### src/rtl/lut_cfg_pkg.sv
// Shared types and constants for the serial LUT configuration loader.
package lut_cfg_pkg;

  typedef enum logic [1:0] {
    ST_HUNT    = 2'd0,
    ST_CAPTURE = 2'd1,
    ST_PARITY  = 2'd2,
    ST_WRITE   = 2'd3
  } state_t;

  localparam int LUT_DEPTH  = 16;
  localparam int LUT_ADDR_W = 4;
  localparam int CNT_W      = 5;

  localparam int         SYNC_W_DEFAULT    = 8;
  localparam logic [7:0] SYNC_WORD_DEFAULT = 8'hA5;

  localparam logic [CNT_W-1:0] LAST_IDX = CNT_W'(LUT_DEPTH - 1);

  // True when the data bits plus the trailing parity bit have an even number of ones.
  function automatic logic even_parity_ok(input logic [LUT_DEPTH-1:0] data, input logic par);
    return ~((^data) ^ par);
  endfunction

endpackage

### src/rtl/lut_cfg_sync_det.sv
// Sliding-window sync detector: shifts valid bits in MSB first and flags the
// cycle on which the incoming bit completes the sync pattern.
module lut_cfg_sync_det
  import lut_cfg_pkg::*;
#(
  parameter int                SYNC_W    = SYNC_W_DEFAULT,
  parameter logic [SYNC_W-1:0] SYNC_WORD = SYNC_W'(SYNC_WORD_DEFAULT)
)(
  input  logic clk,
  input  logic rst,
  input  logic bit_in,
  input  logic valid,
  input  logic enable,
  output logic hit
);

  logic [SYNC_W-1:0] window;
  logic [SYNC_W-1:0] window_next;

  assign window_next = {window[SYNC_W-2:0], bit_in};

  // Pulse lasts exactly one cycle because it requires a valid bit on that cycle.
  assign hit = enable && valid && (window_next == SYNC_WORD);

  // Window empties whenever the loader is not hunting, so each hunt starts clean.
  always_ff @(posedge clk or posedge rst) begin
    if (rst) begin
      window <= '0;
    end else if (!enable) begin
      window <= '0;
    end else if (valid) begin
      window <= window_next;
    end
  end

endmodule

### src/rtl/lut_cfg_loader.sv
// Serial configuration loader feeding a 4-input LUT: sync hunt, 16-bit capture,
// optional even-parity check (macro LUT_CFG_PARITY_EN), then 16 replay writes.
module lut_cfg_loader
  import lut_cfg_pkg::*;
#(
  parameter int                SYNC_W    = SYNC_W_DEFAULT,
  parameter logic [SYNC_W-1:0] SYNC_WORD = SYNC_W'(SYNC_WORD_DEFAULT)
)(
  input  logic                  i_clk,
  input  logic                  i_rst,
  input  logic                  i_cfg_bit,
  input  logic                  i_cfg_valid,
  output logic [LUT_ADDR_W-1:0] o_addr_load_data,
  output logic                  o_Data,
  output logic                  o_config_enable,
  output logic                  o_busy,
  output logic                  o_done,
  output logic                  o_error
);

  state_t                state;
  logic [CNT_W-1:0]      cnt;
  logic [CNT_W-1:0]      cnt_inc;
  logic [LUT_DEPTH-1:0]  shadow;
  logic                  sync_hit;
  logic                  hunt_en;
  logic [LUT_ADDR_W-1:0] addr_q;
  logic                  data_q;
  logic                  cfg_en_q;
  logic                  busy_q;
  logic                  done_q;
`ifdef LUT_CFG_PARITY_EN
  logic                  error_q;
`endif

  assign hunt_en = (state == ST_HUNT);
  assign cnt_inc = cnt + CNT_W'(1);

  lut_cfg_sync_det #(
    .SYNC_W    (SYNC_W),
    .SYNC_WORD (SYNC_WORD)
  ) u_sync_det (
    .clk    (i_clk),
    .rst    (i_rst),
    .bit_in (i_cfg_bit),
    .valid  (i_cfg_valid),
    .enable (hunt_en),
    .hit    (sync_hit)
  );

  // The LUT is only touched from WRITE, which is reachable solely after a full
  // frame, so an aborted or corrupt stream never leaves a partial truth table.
  always_ff @(posedge i_clk or posedge i_rst) begin
    if (i_rst) begin
      state    <= ST_HUNT;
      cnt      <= '0;
      shadow   <= '0;
      addr_q   <= '0;
      data_q   <= 1'b0;
      cfg_en_q <= 1'b0;
      busy_q   <= 1'b0;
      done_q   <= 1'b0;
`ifdef LUT_CFG_PARITY_EN
      error_q  <= 1'b0;
`endif
    end else begin
      done_q <= 1'b0;
      case (state)
        ST_HUNT: begin
          if (sync_hit) begin
            state  <= ST_CAPTURE;
            cnt    <= '0;
            busy_q <= 1'b1;
`ifdef LUT_CFG_PARITY_EN
            error_q <= 1'b0;
`endif
          end
        end

        ST_CAPTURE: begin
          if (i_cfg_valid) begin
            shadow[cnt[LUT_ADDR_W-1:0]] <= i_cfg_bit;
            if (cnt == LAST_IDX) begin
              cnt <= '0;
`ifdef LUT_CFG_PARITY_EN
              state <= ST_PARITY;
`else
              state    <= ST_WRITE;
              cfg_en_q <= 1'b1;
              addr_q   <= '0;
              data_q   <= shadow[0];
`endif
            end else begin
              cnt <= cnt_inc;
            end
          end
        end

        ST_PARITY: begin
`ifdef LUT_CFG_PARITY_EN
          if (i_cfg_valid) begin
            if (even_parity_ok(shadow, i_cfg_bit)) begin
              state    <= ST_WRITE;
              cnt      <= '0;
              cfg_en_q <= 1'b1;
              addr_q   <= '0;
              data_q   <= shadow[0];
            end else begin
              state   <= ST_HUNT;
              busy_q  <= 1'b0;
              error_q <= 1'b1;
            end
          end
`else
          state  <= ST_HUNT;
          busy_q <= 1'b0;
`endif
        end

        // Address k is on the outputs while cnt == k; the next entry is staged one edge ahead.
        ST_WRITE: begin
          if (cnt == LAST_IDX) begin
            state    <= ST_HUNT;
            cnt      <= '0;
            cfg_en_q <= 1'b0;
            addr_q   <= '0;
            data_q   <= 1'b0;
            busy_q   <= 1'b0;
            done_q   <= 1'b1;
          end else begin
            cnt    <= cnt_inc;
            addr_q <= cnt_inc[LUT_ADDR_W-1:0];
            data_q <= shadow[cnt_inc[LUT_ADDR_W-1:0]];
          end
        end

        default: begin
          state    <= ST_HUNT;
          cnt      <= '0;
          cfg_en_q <= 1'b0;
          busy_q   <= 1'b0;
        end
      endcase
    end
  end

  assign o_addr_load_data = addr_q;
  assign o_Data           = data_q;
  assign o_config_enable  = cfg_en_q;
  assign o_busy           = busy_q;
  assign o_done           = done_q;
`ifdef LUT_CFG_PARITY_EN
  assign o_error          = error_q;
`else
  assign o_error          = 1'b0;
`endif

endmodule

### config.mk
export PLATFORM = ihp-sg13g2
export DESIGN_NAME = lut_cfg_loader
export DESIGN_NICKNAME = d
export VERILOG_FILES = /design/src/rtl/lut_cfg_pkg.sv /design/src/rtl/lut_cfg_sync_det.sv /design/src/rtl/lut_cfg_loader.sv
export SDC_FILE = /design/constraint.sdc
export NUM_CORES = 1
export LEC_CHECK = 0
export BUFFER_PORTS_ARGS = -buffer_cell sg13g2_buf_2
export CAP_MARGIN = 5
export CELL_PAD_IN_SITES_DETAIL_PLACEMENT = 2
export CELL_PAD_IN_SITES_GLOBAL_PLACEMENT = 2
export CORE_MARGIN = 20
export CORE_UTILIZATION = 45
export CTS_CLUSTER_DIAMETER = 40
export DETAILED_ROUTE_END_ITERATION = 16
export GPL_TIMING_DRIVEN = 0
export PLACE_DENSITY_LB_ADDON = 0.1
export REMOVE_ABC_BUFFERS = 1
export SLEW_MARGIN = 20
export SYNTH_ARGS = -nofsm -noshare
export SYNTH_HDL_FRONTEND = slang
export SYNTH_HIERARCHICAL = 1
export SYNTH_SLANG_ARGS = --single-unit
### constraint.sdc
create_clock -name i_clk -period 3.7 [get_ports i_clk]
set_input_delay 0.555 -clock i_clk [delete_from_list [all_inputs] [get_ports i_clk]]
set_output_delay 0.555 -clock i_clk [all_outputs]
set_load 0.005 [all_outputs]
==> qor.csv, run 1 <==
metric,value,unit
rsz0062_at_grt,false,
worstPathMaxFanout,8,
drtIter0Drc,104,
required,3.80,ns
fmax,0.608,GHz
cts_tree,built,
crit_type,in2reg,
fillers,500,
path_clk_slew,0.04,ns
hold_viol_final,0,
synthCells,203,
dr_total_vias,1595,
place_congestion,0.480,
final-setup-viol-count,0,
final_util,49.9,%
die_x,131,um
numCtsBuffers,9,
cts_resized,0,
htreeDepth,3,
yosysWarnings,4,
dp_cells,225,
status,finished clean,
dieArea,17100,um2
io_pins,13,
crit_arrival,1.74,ns
ys_seq_area_share,50.0,%
layoutNonFillerInstCount,236,
post-route-period-util,44.5,%
drv_fanout,0,
layout-drive-gt1-share,14.0,%
die_h,131,um
ys_ff_latch,38,
p_per_area,248,nW/um2
wl_per_cell,30.7,um
insertion_delay,0.23,ns
grt_pass1_wl,11600,um
place.detailed.hpwl,5690,um
finalNetCount,240,
avgSynthCellArea,18.3,um2
rows,23,
port_buffers,11,
hold_ws,0.285,ns
setup_ws,2.05,ns
cp-end-kind,register,
clock_sink_count,38,
start_kind,input port,
period_needed,1.65,ns
root_buffer,buf_4,
grt_max_degree,9,
grt_pass1_vias,1718,
routed-wl-metal3,3050,um
ctsHoldBuffers,0,
core,7890,um2
cts_setup_buffers,0,
max-cap-violations,0,
num_tap_cells,0,
wl_metal2,4000,um
hp-class,reg2reg,
initial_core_util,47.2,%
max_slew.worst_pin.slew,0.352,ns
overflow,0,
antennaDiodeCount,0,
syn2layout_area_growth,5.80,%
finalSetupTns,0,ns
dp_slack,1.81,ns
antenna_found_initial,0,
drc,0,
detail_route.vias_per_cell,6.76,
route.antenna.remaining_nets,0,
drtPass1Iterations,4,
maxSlewViolCount,0,
skew,0.00481,ns
layout_common_cells,"dfrbpq_1, buf_1, mux2_1",
clock_path_buffers,2,
synth_cell_types,32,
p_leak,258,nW
wl_metal4,181,um
synthesis.area,3720,um2
mostFrequentLayoutCell,dfrbpq_1,
track_usage,6.12,%
vdd_ir_drop_max,2.34,mV
wirelength,7240,um
max-slew-margin-rel,86.0,%
registers in the layout (all words and copies together) (netlist names):
register           flops
cnt                    5
o_Data                 1
o_addr_load_data       4
o_busy                 1
o_config_enable        1
o_done                 1
shadow                16
state                  2
u_sync_det/window      7
cell families (layout without fill, tap and decap cells):
group                     Yosys count  count (layout)  share of synthesized area [%]
muxes                              29              29                           14.4
DFF                                38              38                           50.0
other                               1               1                          0.195
xor gates and xnor gates            2               2                          0.780
buffers and inverters              20              53                           6.39
and+or+nand+nor                    80              80                           19.0
AOI/OAI and AO/OA                  33              33                           9.16
power breakdown:
group	internal, mW	switching [mW]
logic	0.0722	0.0735
clock network	0.0906	0.0920
registers	0.625	0.0228
total	0.788	0.188
cells in the mapped netlist, drive strengths merged:
cell    instances  share of area, %
nor3            4              0.98
a22oi           3              0.87
xnor2           2              0.78
a21oi           8               2.1
nand3           7               1.7
nand2          15               3.1
a221oi          5               2.0
nor2           22               4.5
nand2b          7               1.7
mux2           29                14
tielo           1              0.20
inv             7               1.0
nor4            3               1.2
or3             1              0.34
nand4           3              0.88
or2             1              0.29
o21ai          16               3.9
a21o            1              0.34
and2           11               2.7
nand3b          2              0.68
nor2b           4              0.98
buf            13               5.4
dfrbpq         38                50
path summary, 6_finish.rpt:
kind	depth (start not counted)	startpoint	slack, ns	endpoint
setup / recovery	8	i_cfg_valid	2.05	o_busy$_DFFE_PP0P_
hold / removal	2	o_addr_load_data[0]$_DFFE_PP0P_	0.29	o_addr_load_data[0]$_DFFE_PP0P_
setup reg to reg	7	state[1]$_DFFE_PP0P_	2.11	o_busy$_DFFE_PP0P_
hold reg to reg	2	o_addr_load_data[0]$_DFFE_PP0P_	0.29	o_addr_load_data[0]$_DFFE_PP0P_
max in group asynchronous	5	i_rst	2.54	o_addr_load_data[1]$_DFFE_PP0P_
min in group asynchronous	2	i_rst	0.68	u_sync_det/window[4]$_DFFE_PP0P_
cell type report:
class                   count  area, um2  area share, %
tie cells                   1       7.26          0.184
inverters                   7       38.1          0.968
clock inverters             2       10.9          0.276
clock buffers               9        131           3.32
repair buffers             35        274           6.96
multi-input cells         144       1610           41.0
flip-flops and latches     38       1860           47.3
metal layers:
layer   vias to the layer above  part of all wire (%)  global-route usage [%]
Metal5                        -                     0                       0
Metal4                        0                   2.5                       0
Metal3                       32                    42                    9.02
Metal2                      763                    55                    16.4
Metal1                      800                     -                       -
critical path, cell delays in order:
cell and delay (ns):
buf_2 0.07, buf_1 0.20, nor2b_1 0.15, nand4_1 0.15
nor4_2 0.19, nand2_1 0.21, nor2b_1 0.13, o21ai_1 0.09
through the flow:
stage,area [um2],total power [mW]
floorplan,3520,0.746
global placement,3620,0.780
detailed placement,3800,0.802
CTS,3940,0.987
global route,3940,1.02
finish,3940,0.976
(Power assumes the default switching activity.)
==> run 2: changes to the inputs <==
- CORE_UTILIZATION: 45 -> 42
- clock period: 3.7 -> 1.6 ns (I/O delays scaled with it)
==> qor.csv, run 2 (synthesis gave the netlist of run 1 again) <==
metric,value,unit
regMostFlops,shadow,
dieArea,18000,um2
overflow,0,
grt_pass1_vias,1753,
required,1.71,ns
worstPathMaxFanout,8,
post-route-period-util,92.8,%
crit_arrival,1.60,ns
pwr-share-comb,14.6,%
fmax,0.674,GHz
drc,0,
seqPwrFrac,66.5,%
wl_per_cell,29.9,um
reg_top3,"shadow x16, u_sync_det/window x7, cnt x5",
p_leak,295,nW
max-slew-margin-rel,85.3,%
dp_cells,222,
layout-drive-gt1-share,16.7,%
cts_setup_buffers,0,
cts_tree,built,
clock_path_buffers,2,
finalNetCount,237,
antenna_found_initial,0,
detail_route.vias_per_cell,6.53,
place_congestion,0.470,
r2r_setup_slack,0.12,ns
period_needed,1.48,ns
p_switching,0.431,mW
p_clk_share,18.9,%
grt_pass1_wl,11400,um
numCtsBuffers,9,
io_pins,13,
drtIter0Drc,61,
syn2layout_area_growth,5.56,%
root_buffer,buf_4,
hold_start,i_cfg_valid,
route.antenna.remaining_nets,0,
wirelength,6960,um
rsz0062_at_grt,false,
antennaDiodeCount,0,
die_h,134,um
crit_start,cnt[0]$_DFFE_PP0P_,
placed_area,3770,um2
r2r-start,cnt[0]$_DFFE_PP0P_,
max_slew.worst_pin.slew,0.369,ns
switching_share,19.1,%
track_usage,5.80,%
port_buffers,11,
cp-end-kind,register,
path_clk_slew,0.05,ns
p_per_area,574,nW/um2
layoutNonFillerInstCount,233,
hp-class,in2reg,
drtPass1Iterations,4,
htreeDepth,3,
num_tap_cells,0,
largest_register_ffs,16,
rows,24,
place.detailed.hpwl,5260,um
crit_type,reg2reg,
final-setup-viol-count,0,
fillers,551,
p_int,1.82,mW
vdd_ir_drop_max,4.23,mV
die_x,134,um
status,finished clean,
dr_total_vias,1521,
layout_common_cells,"dfrbpq_1, mux2_1, nor2_1",
hold_viol_final,0,
insertion_delay,0.23,ns
cp-endpoint,o_Data$_DFFE_PP0P_,
grt_max_degree,9,
max-cap-violations,0,
start_kind,register,
stdcell_area,3930,um2
clock_sink_count,38,
mostFrequentLayoutCell,dfrbpq_1,
reg2reg_to,o_Data$_DFFE_PP0P_,
drv_fanout,0,
initial_core_util,43.8,%
maxSlewViolCount,0,
core,8490,um2
skew,0.00762,ns
rr_worst_depth,8,
run 2: changes by cell type in the layout (fill, tap and decap cells not counted):
| cell | change |
|---|---|
| and2_1 | -1 |
| and2_2 | +1 |
| buf_1 | -7 |
| buf_2 | +4 |
| nor2_1 | -1 |
| nor2_2 | +1 |
run 2: repair_timing:
item	4_1_cts	5_1_grt
resized for setup	3	3
setup endpoints to repair	2	7
hold buffers	0	0
run 2: how the worst min path moves through the flow:
stage | endpoint | cells after the start
2_1_floorplan | o_config_enable$_DFFE_PP0P_ | 2
3_3_place_gp | o_config_enable$_DFFE_PP0P_ | 2
3_5_place_dp | o_addr_load_data[0]$_DFFE_PP0P_ | 2
4_1_cts | cnt[0]$_DFFE_PP0P_ | 3
5_1_grt | cnt[0]$_DFFE_PP0P_ | 3
6_report | cnt[0]$_DFFE_PP0P_ | 3
run 2: worst max-delay path, stage by stage (launching register included):
cell,delay (ns)
dfrbpq_1,0.22
buf_2,0.15
buf_2,0.16
buf_2,0.16
nand2_2,0.11
nor2_2,0.17
o21ai_1,0.08
a221oi_1,0.18
or3_1,0.13
run 2: final cells by class:
class                           count  area [um2]  share of cell area [%]
Multi-Input combinational cell    144        1620                    41.2
Clock inverter                      2        10.9                   0.277
Timing Repair Buffer               32         259                    6.61
Clock buffer                        9         131                    3.33
Sequential cell                    38        1860                    47.4
Inverter                            7        38.1                   0.970
Tie cell                            1        7.26                   0.185
run 2: per-stage QoR:
stage | utilization, % | hold WS, ns | setup slack, ns | TNS (ns) | total power [mW]
after floorplan | - | 0.269 | 0.398 | 0 | 1.73
after global placement | 42.6 | 0.272 | 0.106 | 0 | 1.80
after detailed placement | 44.4 | 0.276 | -0.144 | -0.797 | 1.84
after CTS | 46.2 | 0.261 | 0.0480 | 0 | 2.28
after global routing | 46.3 | 0.274 | 0.0156 | 0 | 2.35
final | 46.3 | 0.265 | 0.116 | 0 | 2.26
run 2: routing by layer:
layer | wire [um] | up-vias | share of wire (%) | GRT usage [%]
Metal1 | - | 790 | - | -
Metal2 | 3870 | 715 | 56 | 15.1
Metal3 | 2990 | 16 | 43 | 8.90
Metal4 | 103 | 0 | 1.5 | 0
Metal5 | 0 | - | 0 | 0
run 2: power by group through the flow:
stage	Combinational [mW]	Sequential (mW)	Clock [mW]
global placement	0.251	1.55	0
floorplan	0.198	1.53	0
finish	0.328	1.50	0.427
CTS	0.331	1.50	0.446
global route	0.366	1.51	0.470
detailed placement	0.325	1.52	0
==> run 3: changes to the inputs <==
--- a/config.mk
+++ b/config.mk
@@ -12,5 +12,4 @@
 export CORE_MARGIN = 20
 export CORE_UTILIZATION = 42
-export CTS_CLUSTER_DIAMETER = 40
 export DETAILED_ROUTE_END_ITERATION = 16
 export GPL_TIMING_DRIVEN = 0
==> constraint.sdc (replaced) <==
create_clock -name i_clk -period 1.6 [get_ports i_clk]
set_input_delay 0 -clock i_clk [delete_from_list [all_inputs] [get_ports i_clk]]
set_output_delay 0 -clock i_clk [all_outputs]
set_load 0.005 [all_outputs]
==> qor.csv, run 3 (synthesis gave the netlist of run 1 again) <==
metric,value,unit
finalNetCount,237,
num_tap_cells,0,
hold_ws,0.0264,ns
fmax,0.674,GHz
wirelength,6960,um
layout-drive-gt1-share,16.3,%
io_pins,13,
syn2layout_area_growth,5.51,%
cts_setup_buffers,0,
grt_max_degree,9,
grt_pass1_vias,1753,
vdd_ir_drop_max,4.23,mV
port_buffers,11,
crit_start,cnt[0]$_DFFE_PP0P_,
drc,0,
crit_top_cell,buf_2,
antennaDiodeCount,0,
r2r-start,cnt[0]$_DFFE_PP0P_,
initial_core_util,43.8,%
layout_common_cells,"dfrbpq_1, mux2_1, nor2_1",
crit_cells,8,
dr_total_vias,1520,
detail_route.vias_per_cell,6.52,
cp_num_buf_inv,3,
track_usage,5.80,%
cts_tree,built,
drtPass1Iterations,4,
insertion_delay,0.23,ns
r2r_setup_slack,0.12,ns
numCtsBuffers,9,
cp-end-kind,register,
antenna_found_initial,0,
max_slew.worst_pin.slew,0.369,ns
final-setup-viol-count,0,
largest_register_ffs,16,
reg2reg_to,o_Data$_DFFE_PP0P_,
cp-endpoint,o_Data$_DFFE_PP0P_,
mostFrequentLayoutCell,dfrbpq_1,
cpLargestDelayFamily,buffers and inverters,
drv_fanout,0,
htreeDepth,3,
post-route-period-util,92.7,%
slowest_stage,dfrbpq_1,
dieArea,18000,um2
period_needed,1.48,ns
worstPathMaxFanout,8,
max-slew-margin-rel,85.3,%
place_congestion,0.470,
start_kind,register,
clock_path_buffers,2,
wl_per_cell,29.9,um
p_per_area,574,nW/um2
max_stage_delay,0.22,ns
overflow,0,
status,finished clean,
path_cells,buf_2 > buf_2 > buf_2 > nand2_2 > nor2_2 > o21ai_1 > a221oi_1 > or3_1,
drtIter0Drc,61,
max-cap-violations,0,
clock_sink_count,38,
skew,0.00661,ns
path_clk_slew,0.04,ns
rr_worst_depth,8,
p_leak,295,nW
die_h,134,um
final_util,46.2,%
hp-class,in2reg,
reg_top3,"shadow x16, u_sync_det/window x7, cnt x5",
rows,24,
regMostFlops,shadow,
place.detailed.hpwl,5260,um
root_buffer,buf_4,
maxSlewViolCount,0,
required,1.71,ns
die_x,134,um
grt_pass1_wl,11400,um
crit_arrival,1.59,ns
route.antenna.remaining_nets,0,
rsz0062_at_grt,false,
core,8490,um2
crit_type,reg2reg,
hold_viol_final,0,
run 3: tightest hold or removal path: stages:
cell and delay [ns]:
buf_2 0.07, o21ai_1 0.08, a221oi_1 0.06
run 3: metrics by stage:
| stage | setup slack [ns] | cell area [um2] | power (mW) | instances | TNS [ns] |
|---|---|---|---|---|---|
| after global placement | 0.106 | 3620 | 1.80 | 201 | 0 |
| final | 0.117 | 3930 | 2.25 | 233 | 0 |
| after CTS | 0.0480 | 3920 | 2.28 | 233 | 0 |
| after global routing | 0.0156 | 3930 | 2.35 | 233 | 0 |
| after detailed placement | -0.110 | 3770 | 1.84 | 222 | -0.110 |
| after floorplan | 0.398 | 3520 | 1.73 | 190 | 0 |
run 3: per-layer routing:
| metal | vias up | track usage [%] | wire [um] |
|---|---|---|---|
| Metal2 | 714 | 15.1 | 3870 |
| Metal3 | 16 | 8.90 | 2990 |
| Metal4 | 0 | 0 | 103 |
| Metal1 | 790 | - | - |
| Metal5 | - | 0 | 0 |
run 3: worst min-delay path by stage:
| stage | from | to | depth (start not counted) |
|---|---|---|---|
| finish | i_cfg_valid | cnt[0]$_DFFE_PP0P_ | 3 |
| CTS | i_cfg_valid | cnt[0]$_DFFE_PP0P_ | 3 |
| floorplan | i_cfg_valid | state[1]$_DFFE_PP0P_ | 2 |
| global route | i_cfg_valid | cnt[0]$_DFFE_PP0P_ | 3 |
| detailed placement | o_done$_DFF_PP0_ | o_done | 1 |
| global placement | o_done$_DFF_PP0_ | o_done | 1 |
run 3: power by group:
part           total, mW  internal, mW  switching (mW)
registers           1.50          1.45          0.0550
logic              0.328         0.169           0.159
clock network      0.425         0.210           0.216
total               2.25          1.82           0.430
run 3: what timing repair did:
item / 4_1_cts / 5_1_grt
hold buffers: 0 / 0
setup endpoints to repair: 2 / 7
gates resized for setup: 3 / 2
gates cloned: 0 / 0
run 3: final cells by class:
| cell class | count | area (um2) |
|---|---|---|
| fillers | 551 | 4570 |
| flip-flops and latches | 38 | 1860 |
| multi-input cells | 144 | 1620 |
| repair buffers | 32 | 258 |
| clock buffers | 9 | 131 |
| inverters | 7 | 38.1 |
| clock inverters | 2 | 10.9 |
| tie cells | 1 | 7.26 |
